==> src/rtl/mips_mem_arbiter.sv <==
// Arbitrates the MIPS fetch and load/store ports onto one single-port synchronous word RAM.
// Optional macro MEM_ARB_RR_EN: round-robin on ties (default build: fixed priority, D over I).
module mips_mem_arbiter #(
  parameter int ADDR_W = 8,
  parameter int DATA_W = 32,
  localparam int BE_W  = DATA_W / 8
) (
  input  logic              clk,
  input  logic              rst,
  input  logic              i_req,
  input  logic [ADDR_W-1:0] i_addr,
  output logic              i_ack,
  output logic [DATA_W-1:0] i_rdata,
  input  logic              d_req,
  input  logic              d_we,
  input  logic [ADDR_W-1:0] d_addr,
  input  logic [DATA_W-1:0] d_wdata,
  input  logic [BE_W-1:0]   d_be,
  output logic              d_ack,
  output logic [DATA_W-1:0] d_rdata,
  output logic              mem_en,
  output logic [BE_W-1:0]   mem_we,
  output logic [ADDR_W-1:0] mem_addr,
  output logic [DATA_W-1:0] mem_wdata,
  input  logic [DATA_W-1:0] mem_rdata,
  output logic              busy
);

  typedef enum logic [1:0] {IDLE, ACCESS, RESPOND} state_t;
  typedef enum logic {OWN_I, OWN_D} owner_t;

  state_t              state_q, state_d;
  owner_t              owner_q, owner_d;
  logic                mem_en_q, mem_en_d;
  logic [BE_W-1:0]     mem_we_q, mem_we_d;
  logic [ADDR_W-1:0]   mem_addr_q, mem_addr_d;
  logic [DATA_W-1:0]   mem_wdata_q, mem_wdata_d;
  logic                pick_d;

`ifdef MEM_ARB_RR_EN
  owner_t last_grant_q, last_grant_d;
  // A tie goes to whichever port did not win most recently.
  assign pick_d = d_req && (!i_req || (last_grant_q == OWN_I));
`else
  // The load/store belongs to the older instruction, so it always wins a tie.
  assign pick_d = d_req;
`endif

  always_comb begin
    state_d     = state_q;
    owner_d     = owner_q;
    mem_en_d    = mem_en_q;
    mem_we_d    = mem_we_q;
    mem_addr_d  = mem_addr_q;
    mem_wdata_d = mem_wdata_q;
`ifdef MEM_ARB_RR_EN
    last_grant_d = last_grant_q;
`endif
    case (state_q)
      IDLE: begin
        if (i_req || d_req) begin
          state_d  = ACCESS;
          mem_en_d = 1'b1;
          if (pick_d) begin
            owner_d    = OWN_D;
            mem_addr_d = d_addr;
            if (d_we) begin
              mem_we_d    = d_be;
              mem_wdata_d = d_wdata;
            end else begin
              mem_we_d = '0;
            end
          end else begin
            owner_d    = OWN_I;
            mem_addr_d = i_addr;
            mem_we_d   = '0;
          end
`ifdef MEM_ARB_RR_EN
          last_grant_d = owner_d;
`endif
        end
      end
      ACCESS: begin
        state_d  = RESPOND;
        mem_en_d = 1'b0;
        mem_we_d = '0;
      end
      RESPOND: state_d = IDLE;
      default: state_d = IDLE;
    endcase
  end

  always_ff @(posedge clk) begin
    if (rst) begin
      state_q     <= IDLE;
      owner_q     <= OWN_I;
      mem_en_q    <= 1'b0;
      mem_we_q    <= '0;
      mem_addr_q  <= '0;
      mem_wdata_q <= '0;
`ifdef MEM_ARB_RR_EN
      last_grant_q <= OWN_D;
`endif
    end else begin
      state_q     <= state_d;
      owner_q     <= owner_d;
      mem_en_q    <= mem_en_d;
      mem_we_q    <= mem_we_d;
      mem_addr_q  <= mem_addr_d;
      mem_wdata_q <= mem_wdata_d;
`ifdef MEM_ARB_RR_EN
      last_grant_q <= last_grant_d;
`endif
    end
  end

  assign mem_en    = mem_en_q;
  assign mem_we    = mem_we_q;
  assign mem_addr  = mem_addr_q;
  assign mem_wdata = mem_wdata_q;
  assign i_rdata   = mem_rdata;
  assign d_rdata   = mem_rdata;
  assign i_ack     = (state_q == RESPOND) && (owner_q == OWN_I);
  assign d_ack     = (state_q == RESPOND) && (owner_q == OWN_D);
  assign busy      = (state_q != IDLE);

endmodule

==> config.mk <==
export PLATFORM = asap7
export DESIGN_NAME = mips_mem_arbiter
export DESIGN_NICKNAME = d
export VERILOG_FILES = /design/src/rtl/mips_mem_arbiter.sv
export SDC_FILE = /design/constraint.sdc
export NUM_CORES = 1
export LEC_CHECK = 0
export BUFFER_PORTS_ARGS = -buffer_cell BUFx4_ASAP7_75t_R
export CAP_MARGIN = 25
export CORE_MARGIN = 0.5
export CORE_UTILIZATION = 40
export CORNER = BC
export CTS_CLUSTER_DIAMETER = 40
export DETAILED_ROUTE_END_ITERATION = 10
export PLACE_DENSITY = 0.77
export SLEW_MARGIN = 20
export SYNTH_ARGS = -nofsm -noshare
export SYNTH_HDL_FRONTEND = slang
export SYNTH_SLANG_ARGS = --single-unit
==> constraint.sdc <==
# times in ps, capacitances in fF
create_clock -name clk -period 170 [get_ports clk]
set_input_delay 17 -clock clk [delete_from_list [all_inputs] [get_ports clk]]
set_output_delay 17 -clock clk [all_outputs]
set_load 1 [all_outputs]
==> results of run 1 <==
==> stage by stage <==
step	hold WS [ps]	cells	setup slack [ps]	power, mW
after floorplan	24.5	307	14.6	0.695
after global placement	34.0	408	12.9	0.768
after detailed placement	34.0	408	9.87	0.770
after CTS	6.48	448	0.193	0.975
after global routing	5.83	449	0.0889	0.999
final	6.63	449	3.13	0.970
==> tightest hold or removal path: stages <==
cell,delay (ps)
BUFx4,15
INVx1,5
OA211x2,18
AOI211x1,7
==> layout make-up <==
class	instances	area share [%]
multi-input cells	119	27.6
repair buffers	146	30.5
clock buffers	8	1.36
well taps	68	4.30
flip-flops and latches	48	30.4
inverters	60	5.79
==> power breakdown <==
group | internal [mW] | switching (mW)
clock network | 0.0691 | 0.131
logic | 0.186 | 0.100
registers | 0.469 | 0.0149
total | 0.724 | 0.246
==> how the worst max path moves through the flow <==
stage,endpoint,startpoint,depth (start not counted)
6_report,mem_wdata[13]$_SDFFE_PP0P_,state_q[1]$_SDFFE_PP0P_,5
4_1_cts,i_ack,state_q[1]$_SDFFE_PP0P_,3
2_1_floorplan,mem_wdata[15]$_SDFFE_PP0P_,state_q[1]$_SDFFE_PP0P_,5
5_1_grt,d_ack,state_q[0]$_SDFFE_PP0P_,3
3_3_place_gp,mem_wdata[8]$_SDFFE_PP0P_,state_q[1]$_SDFFE_PP0P_,5
3_5_place_dp,mem_wdata[29]$_SDFFE_PP0P_,state_q[1]$_SDFFE_PP0P_,5
==> cell usage in the layout, fill, tap and decap left out <==
| cell type | netlist | layout |
|---|---|---|
| AND2x4 | 1 | 1 |
| BUFx4f | 1 | 2 |
| OR2x2 | 32 | 32 |
| OA211x2 | 42 | 42 |
| AND3x1 | 7 | 7 |
| NOR2x1 | 4 | 4 |
| INVx3 | 1 | 1 |
| OAI22x1 | 1 | 1 |
| AO21x1 | 5 | 5 |
| DFFHQNx2 | 0 | 1 |
| NAND2x1 | 8 | 8 |
| AOI211x1 | 8 | 8 |
| AND4x2 | 1 | 1 |
| OR2x4 | 1 | 1 |
| INVx2 | 0 | 1 |
| INVx1 | 59 | 58 |
| DFFHQNx1 | 48 | 47 |
| BUFx2 | 69 | 39 |
| OR3x1 | 1 | 1 |
| AND5x1 | 4 | 4 |
| NAND2x2 | 1 | 1 |
| OAI21x1 | 1 | 1 |
| BUFx6f | 7 | 4 |
| AND2x2 | 2 | 2 |
| BUFx4 | 0 | 103 |
| BUFx3 | 3 | 6 |
==> what timing repair did <==
| item | in CTS | in global routing |
|---|---|---|
| endpoints found under the setup margin | 0 | 2 |
| setup buffers | 0 | 1 |
| endpoints found under the hold margin | 32 | 0 |
| hold buffers | 32 | 0 |
| gates resized for setup | 0 | 3 |
==> cells by family after synthesis <==
family | count (synthesis)
compound gates | 57
buf+inv | 140
simple gates | 62
flops | 48
==> layer usage <==
metal | part of all wire [%] | vias up | global-route usage [%]
M1 | - | 1056 | -
M2 | 39 | 1279 | 16.8
M3 | 44 | 171 | 15.4
M4 | 11 | 107 | 3.42
M5 | 5.8 | 27 | 2.56
M6 | 0.30 | 0 | 0.613
M7 | 0 | - | 0
==> sequential cells by signal, summed over array words and instances, names as in the netlist <==
| signal | flops |
|---|---|
| mem_wdata | 32 |
| state_q | 2 |
| mem_addr | 8 |
| mem_en | 1 |
| owner_q | 1 |
| mem_we | 4 |
==> impl_metrics.csv, run 1 <==
group,metric,value,unit
critical_path,crit_fanout,16,
grt,grt_pass1_wl,1.15,mm
grt,grt_pass1_vias,2744,
place,gp_congestion,0.537,
logic_synthesis,synth-xor-area-share,0,%
logic_synthesis,async_reset_ff_share,0,%
cts,root_buffer,"BUFx2",
logic_synthesis,synth_cells,307,
logic_synthesis,synth_comb_area_leader,"buffers and inverters",
cells_and_area,nets,469,
grt,grt_overflow_total,0,
place,dpl_cell_area,43.0,sq um
critical_path,cp.required,202,ps
sta,slew_viol_final,0,
critical_path,crit_slowest_cell,"DFFHQNx2",
cells_and_area,n_antenna_cell,0,
cts,clock_sinks,48,
logic_synthesis,synth_top_area_share,39.1,%
critical_path,max_stage_delay,53,ps
logic_synthesis,synth_fa_ha_area_share,0,%
logic_synthesis,synth-seq-cells,48,
cts,clk-insertion-delay-late,41,ps
grt,grt_max_degree,33,
cts,cts_buffer_depth,2,
floorplanning,die_h,10.5,um
sta,min_period_over_period,98.2,%
floorplanning,die_x,10.5,um
cts,numCtsBuffers,5,
cells_and_area,multi_input_area,12.7,sq um
cells_and_area,fillers,441,
hold_path,hold_path_class,"in -> reg",
detailed_routing,dr_wl_m3,294,um
hold_path,hp-start,"i_addr[1]",
detailed_routing,wl,675,um
logic_synthesis,yosys-top-cells-count,"BUFx2 (69), INVx1 (59), DFFHQNx1 (48)",
sta,worstMarginPinSlew,66.6,ps
detailed_routing,wl_m2,262,um
logic_synthesis,syn_nets,396,
logic_synthesis,synth-main-ff-cell,"DFFHQNx1",
sta,rsz0062_at_grt,"no",
flow_run,drv_cap,0,
sta,slew_headroom,79.2,%
logic_synthesis,yosysWarnings,1,
detailed_routing,vias,2640,
floorplanning,core-area,86.3,sq um
cells_and_area,final_area,46.1,sq um
critical_path,crit_family,"flip-flops",
detailed_routing,first_iter_violations,77,
outcome,outcome,"complete, no violations",
detailed_routing,wl_m4,76,um
sta,fin_skew,3.83,ps
cells_and_area,drive_above_1_share,62.2,%
place,portBuffers,104,
critical_path,worst_ep_arrival_time,199,ps
critical_path,ff2ff_setup_slack,3,ps
logic_synthesis,synth_simple_gate_area_share,16.0,%
cells_and_area,synthToLayoutAreaGrowth,28.7,%
floorplanning,initial_core_util,41.5,%
sta,max_freq,5990,MHz
logic_synthesis,synth.most_common_cell,"BUFx2",
sta,period_needed,167,ps
logic_synthesis,yosysTopAreaCell,"DFFHQNx1",
hold_path,worstHoldPathCells,4,
sta,final.setup.tns,0,ps
floorplanning,die-area,109,sq um
logic_synthesis,synth_compound_area_share,19.6,%
floorplanning,rows,34,
logic_synthesis,yosysSeqAreaShare,39.1,%
sta,finalHoldViolCount,0,
sta,setup-violations-final,0,
power_and_ir_drop,ir_worst_vdd,5.26,mV
detailed_routing,drt-pass1-iter-count,4,
critical_path,path_buf_inv,2,
critical_path,rr_worst_depth,5,
floorplanning,num_io_pins,201,
critical_path,end_kind,"flop",
detailed_routing,ant_nets,0,
power_and_ir_drop,p_leak,29.8,nW
logic_synthesis,synth_top_cells_by_area,"DFFHQNx1 (39%), BUFx2 (14%), OA211x2 (14%)",
critical_path,path_class,"reg -> reg",
cells_and_area,fin_util,53.4,%
detailed_routing,drc,0,
power_and_ir_drop,pwr_density_cell,21100,mW/mm^2
detailed_routing,routed_via_density,5.88,
cts,ctsHtreeMaxLevel,2,
critical_path,crit_chain,"BUFx3 > AND4x2 > BUFx6f > OR2x2 > OA211x2",
hold_path,hold_end,"mem_addr[1]$_SDFFE_PP0P_",
logic_synthesis,synth_cell_types,23,
cells_and_area,register_area,14.0,sq um
critical_path,r2r-end,"mem_wdata[13]$_SDFFE_PP0P_",
cts,clk_pin_slew,32,ps
grt,grt.total_usage,7.89,%
logic_synthesis,synth.avg_cell_area,0.117,sq um
detailed_routing,wl_per_cell,1.50,um
place,place_hpwl,493,um
critical_path,cp-start-kind,"flop",
cts,cts_tree,"done",
critical_path,r2r_start,"state_q[1]$_SDFFE_PP0P_",
logic_synthesis,syn_area,35.8,sq um
(Power assumes the default switching activity.)
==> run 2, diff against run 1 <==
--- a/config.mk
+++ b/config.mk
@@ -7,7 +7,7 @@
 export LEC_CHECK = 0
 export BUFFER_PORTS_ARGS = -buffer_cell BUFx4_ASAP7_75t_R
 export CAP_MARGIN = 25
-export CORE_MARGIN = 0.5
+export CORE_MARGIN = 2.5
 export CORE_UTILIZATION = 40
 export CORNER = BC
 export CTS_CLUSTER_DIAMETER = 40
==> constraint.sdc (replaced) <==
# times in ps, capacitances in fF
create_clock -name clk -period 188 [get_ports clk]
set_input_delay 18.8 -clock clk [delete_from_list [all_inputs] [get_ports clk]]
set_output_delay 18.8 -clock clk [all_outputs]
set_load 1 [all_outputs]
==> run 2 against run 1 <==
Compared with the run above:
- global-route usage decreased by 3.1 points
- sequential power down 9.5%
- routed wire length up 30%
- first-iteration DRC count is 43% lower
- combinational power shrank 10%
- critical path depth down 2
- setup slack improved by 19 ps
- power is 7.3% lower
- non-clock buffer count down 2
==> impl_metrics.csv, run 2 (synthesized netlist as in run 1, its figures left out) <==
group,metric,value,unit
outcome,outcome,"complete, no violations",
floorplanning,initial_core_util,41.5,%
sta,slew_headroom,79.2,%
critical_path,ff2ff_setup_slack,24,ps
flow_run,drv_cap,0,
hold_path,hp-start,"i_addr[3]",
critical_path,path_buf_inv,2,
critical_path,end_kind,"output port",
cts,clock_sinks,48,
place,gp_congestion,0.511,
detailed_routing,vias,2606,
hold_path,worstHoldPathCells,4,
critical_path,crit_slowest_cell,"DFFHQNx1",
power_and_ir_drop,p_leak,29.4,nW
grt,grt.total_usage,4.82,%
floorplanning,die_h,14.5,um
cells_and_area,layout_commonest_cell,"BUFx4",
place,place_hpwl,687,um
sta,final.setup.tns,0,ps
critical_path,crit_family,"flip-flops",
sta,period_needed,166,ps
floorplanning,die-area,209,sq um
cts,cts_tree,"done",
cts,postCtsSetupBuffers,0,
cells_and_area,register_area,14.0,sq um
critical_path,path_class,"reg -> out",
place,portBuffers,104,
grt,grt_pass1_wl,1.30,mm
place,dpl.cell_count,406,
detailed_routing,ant_nets,0,
detailed_routing,routed_via_density,5.83,
cells_and_area,drive_above_1_share,61.5,%
critical_path,cp.required,169,ps
floorplanning,die_x,14.5,um
detailed_routing,wl,878,um
sta,slew_viol_final,0,
cts,cts_resized,0,
hold_path,hold_end,"mem_addr[3]$_SDFFE_PP0P_",
sta,setup-violations-final,0,
detailed_routing,drc,0,
sta,max_freq,6030,MHz
sta,min_period_over_period,88.3,%
grt,grt_max_degree,33,
power_and_ir_drop,p_total,0.899,mW
place,pre_cts_ws,25.0,ps
sta,rsz0062_at_grt,"no",
cts,ctsHtreeMaxLevel,2,
cells_and_area,fin_util,53.1,%
cells_and_area,final_area,45.8,sq um
critical_path,crit_chain,"INVx1 > AND3x1 > BUFx4",
cells_and_area,final_cell_mix,"BUFx4 (104), INVx1 (59), DFFHQNx1 (48)",
floorplanning,rows,34,
detailed_routing,first_iter_violations,44,
critical_path,cp-start-kind,"flop",
power_and_ir_drop,ir_worst_vdd,5.70,mV
floorplanning,num_io_pins,201,
grt,grt_overflow_total,0,
cells_and_area,fillers,446,
sta,fin_ws,22.1,ps
sta,worstMarginPinSlew,66.5,ps
sta,finalHoldViolCount,0,
cells_and_area,finalNonFillerCells,447,
cts,cts_buffer_depth,2,
critical_path,max_stage_delay,51,ps
detailed_routing,wl_per_cell,1.96,um
critical_path,crit_fanout,5,
hold_path,hold_path_class,"in -> reg",
cts,clk-insertion-delay-late,41,ps
critical_path,r2r_start,"state_q[0]$_SDFFE_PP0P_",
sta,fin_hold_ws,8.31,ps
cells_and_area,synthToLayoutAreaGrowth,27.9,%
cts,numCtsBuffers,5,
cells_and_area,n_antenna_cell,0,
place,dpl_cell_area,42.6,sq um
grt,grt_pass1_vias,2428,
cts,holdBufCountCts,14,
critical_path,worst_ep_arrival_time,147,ps
sta,fin_skew,3.96,ps
critical_path,rr_worst_depth,4,
cells_and_area,nets,467,
detailed_routing,drt-pass1-iter-count,2,
critical_path,r2r-end,"mem_wdata[0]$_SDFFE_PP0P_",
cells_and_area,largest_reg_flops,32,
cells_and_area,multi_input_area,12.7,sq um
floorplanning,core-area,86.3,sq um
cts,clk_pin_slew,32,ps
power_and_ir_drop,pwr_density_cell,19600,mW/mm^2
cts,root_buffer,"BUFx2",
## run 2: cell types whose count changed in the layout (fill, tap and decap cells not counted), sizes merged
cell	before	now
INV	60	61
BUF	154	151
## run 2: worst reg2reg max path: stages (launching register included)
cell	delay, ps
DFFHQNx1	55
AND4x2	31
BUFx6f	18
OR2x2	33
OA211x2	19
## run 2: power by group
part	total, mW	internal [mW]	switching, mW
Combinational	0.257	0.165	0.0911
Clock	0.205	0.0822	0.122
Sequential	0.438	0.424	0.0138
## run 2: layout make-up
| class | instances | area share [%] |
|---|---|---|
| Multi-Input combinational cell | 119 | 27.8 |
| Sequential cell | 48 | 30.6 |
| Tap cell | 68 | 4.33 |
| Timing Repair Buffer | 144 | 29.9 |
| Inverter | 60 | 5.80 |
| Clock inverter | 1 | 0.159 |
| Clock buffer | 7 | 1.46 |
## run 2: routing by layer
metal  up-vias  GRT usage, %  wire length (um)
M7           -             0                 0
M6           0         0.402                 4
M5          39          2.38                71
M4          92          4.58               135
M3         179          7.52               341
M2        1244          9.44               325
M1        1052             -                 -
## run 2: how the worst max path moves through the flow
stage | to | startpoint | slack [ps] | cells past startpoint
6_report | i_ack | state_q[1]$_SDFFE_PP0P_ | 22 | 3
5_1_grt | d_ack | state_q[1]$_SDFFE_PP0P_ | 13 | 3
4_1_cts | i_ack | state_q[1]$_SDFFE_PP0P_ | 20 | 3
3_5_place_dp | mem_wdata[31]$_SDFFE_PP0P_ | state_q[0]$_SDFFE_PP0P_ | 25 | 5
3_3_place_gp | mem_wdata[23]$_SDFFE_PP0P_ | state_q[0]$_SDFFE_PP0P_ | 27 | 5
2_1_floorplan | mem_wdata[15]$_SDFFE_PP0P_ | state_q[1]$_SDFFE_PP0P_ | 33 | 5
==> run 3, diff against run 2 <==
--- a/config.mk
+++ b/config.mk
@@ -7,6 +7,7 @@
 export LEC_CHECK = 0
 export BUFFER_PORTS_ARGS = -buffer_cell BUFx4_ASAP7_75t_R
 export CAP_MARGIN = 25
+export CORE_ASPECT_RATIO = 1.75
 export CORE_MARGIN = 2.5
 export CORE_UTILIZATION = 40
 export CORNER = BC
==> constraint.sdc (replaced) <==
# times in ps, capacitances in fF
create_clock -name clk -period 178 [get_ports clk]
set_input_delay 17.8 -clock clk [delete_from_list [all_inputs] [get_ports clk]]
set_output_delay 17.8 -clock clk [all_outputs]
set_load 1 [all_outputs]
==> run 3 against run 2 <==
Compared with the run above:
- combinational power rose by 7%
- clock-buffer cell count unchanged
- cell count rose by 4.7%
- die area up 1.8%
- flip-flop and latch count stayed put
- non-clock buffer count unchanged
- routed wire length up 1.4%
- global-route usage is 0.10 points higher
- largest cell class unchanged
- largest power group unchanged
==> impl_metrics.csv, run 3 (synthesized netlist as in run 1, its figures left out) <==
group,metric,value,unit
flow_run,drv_cap,0,
critical_path,crit_slowest_cell,"DFFHQNx1",
detailed_routing,wl,890,um
sta,finalHoldViolCount,0,
floorplanning,num_io_pins,201,
cts,ctsHtreeMaxLevel,2,
place,gp_congestion,0.525,
floorplanning,initial_core_util,41.6,%
detailed_routing,ant_nets,0,
cells_and_area,fin_util,54.1,%
cts,cts_resized,0,
power_and_ir_drop,ir_worst_vdd,4.57,mV
power_and_ir_drop,p_leak,29.6,nW
detailed_routing,drt-pass1-iter-count,2,
power_and_ir_drop,p_total,0.956,mW
grt,grt_pass1_vias,2606,
sta,slew_viol_final,0,
floorplanning,die-area,213,sq um
place,place_hpwl,733,um
cells_and_area,multi_input_area,12.7,sq um
sta,slew_headroom,82.2,%
cells_and_area,largest_reg_flops,32,
cts,root_buffer,"BUFx4",
detailed_routing,first_iter_violations,41,
grt,grt_max_degree,33,
hold_path,hold_path_class,"in -> reg",
sta,final.setup.tns,0,ps
critical_path,crit_family,"buffers and inverters",
cts,cts_tree,"done",
critical_path,cp.required,160,ps
critical_path,end_kind,"output port",
sta,max_freq,5850,MHz
critical_path,path_class,"reg -> out",
sta,setup-violations-final,0,
cells_and_area,drive_above_1_share,61.4,%
sta,fin_skew,2.14,ps
floorplanning,core-area,85.9,sq um
cts,clk-insertion-delay-late,43,ps
cts,clock_sinks,48,
cts,clk_pin_slew,19,ps
cts,numCtsBuffers,5,
sta,fin_hold_ws,5.93,ps
detailed_routing,drc,0,
cells_and_area,nets,467,
place,portBuffers,104,
cells_and_area,synthToLayoutAreaGrowth,30.0,%
cts,cts_buffer_depth,2,
floorplanning,rows,45,
critical_path,crit_chain,"BUFx3 > INVx1 > AND3x1 > BUFx4",
power_and_ir_drop,pwr_density_cell,20500,mW/mm^2
sta,min_period_over_period,96.0,%
cells_and_area,fillers,406,
critical_path,path_buf_inv,3,
grt,grt_overflow_total,0,
cells_and_area,register_area,14.0,sq um
critical_path,cp-start-kind,"flop",
critical_path,worst_ep_arrival_time,153,ps
floorplanning,die_x,12.2,um
critical_path,crit_fanout,8,
floorplanning,die_h,17.5,um
grt,grt_pass1_wl,1.31,mm
critical_path,max_stage_delay,40,ps
sta,rsz0062_at_grt,"no",
detailed_routing,routed_via_density,5.58,
cells_and_area,layout_commonest_cell,"BUFx4",
outcome,outcome,"complete, no violations",
place,pre_cts_ws,23.6,ps
detailed_routing,vias,2613,
detailed_routing,wl_per_cell,1.90,um
sta,fin_ws,7.08,ps
sta,worstMarginPinSlew,56.9,ps
cells_and_area,n_antenna_cell,0,
cells_and_area,final_cell_mix,"BUFx4 (109), INVx1 (59), DFFHQNx1 (48)",
grt,grt.total_usage,4.92,%
sta,period_needed,171,ps
[run 3: cell types whose count changed in the layout (fill, tap and decap cells not counted)]
cell and delta:
BUFx4 +5, INVx3 -1, BUFx6f +2, BUFx2 -6, BUFx3 -2, BUFx4f +2, BUFx12 -1
[run 3: final timing paths]
path / end / slack (ps) / start / cells past startpoint
max: i_ack / 7 / state_q[1]$_SDFFE_PP0P_ / 4
min: mem_addr[0]$_SDFFE_PP0P_ / 6 / rst / 3
max reg2reg: mem_wdata[24]$_SDFFE_PP0P_ / 17 / state_q[1]$_SDFFE_PP0P_ / 6
min reg2reg: mem_addr[2]$_SDFFE_PP0P_ / 40 / mem_addr[2]$_SDFFE_PP0P_ / 1
[run 3: routing by layer]
| metal | routed length [um] | vias to the layer above | track usage, % |
|---|---|---|---|
| M7 | 0 | - | 0 |
| M6 | 0 | 2 | 0.0574 |
| M5 | 115 | 8 | 4.09 |
| M4 | 102 | 161 | 2.80 |
| M3 | 416 | 146 | 10.2 |
| M2 | 254 | 1245 | 7.19 |
| M1 | - | 1051 | - |
[run 3: worst min-delay path, cell delays in order]
cell	delay, ps
BUFx2	10
BUFx4	23
AOI211x1	9
[run 3: cell type report]
| cell class | instances | area share [%] |
|---|---|---|
| clock buffers | 7 | 1.60 |
| inverters | 60 | 5.70 |
| multi-input cells | 119 | 27.3 |
| flip-flops and latches | 48 | 30.1 |
| well taps | 90 | 5.64 |
| repair buffers | 144 | 29.7 |
[run 3: repair_timing]
action | 4_1_cts | 5_1_grt
hold buffers | 33 | 0
endpoints found under the setup margin | 2 | 0
endpoints found under the hold margin | 40 | 0
setup buffers | 1 | 0
[run 3: power breakdown]
group | internal (mW) | switching, mW | leakage [nW] | total (mW)
logic | 0.176 | 0.0981 | 21.3 | 0.274
registers | 0.448 | 0.0137 | 7.79 | 0.462
clock network | 0.0948 | 0.126 | 0.554 | 0.221
[run 3: through the flow]
| stage | cells | cell area [sq um] |
|---|---|---|
| after floorplan | 307 | 35.8 |
| after detailed placement | 427 | 43.3 |
| after CTS | 468 | 46.5 |
| final | 468 | 46.5 |
| after global placement | 427 | 43.3 |
| after global routing | 468 | 46.5 |
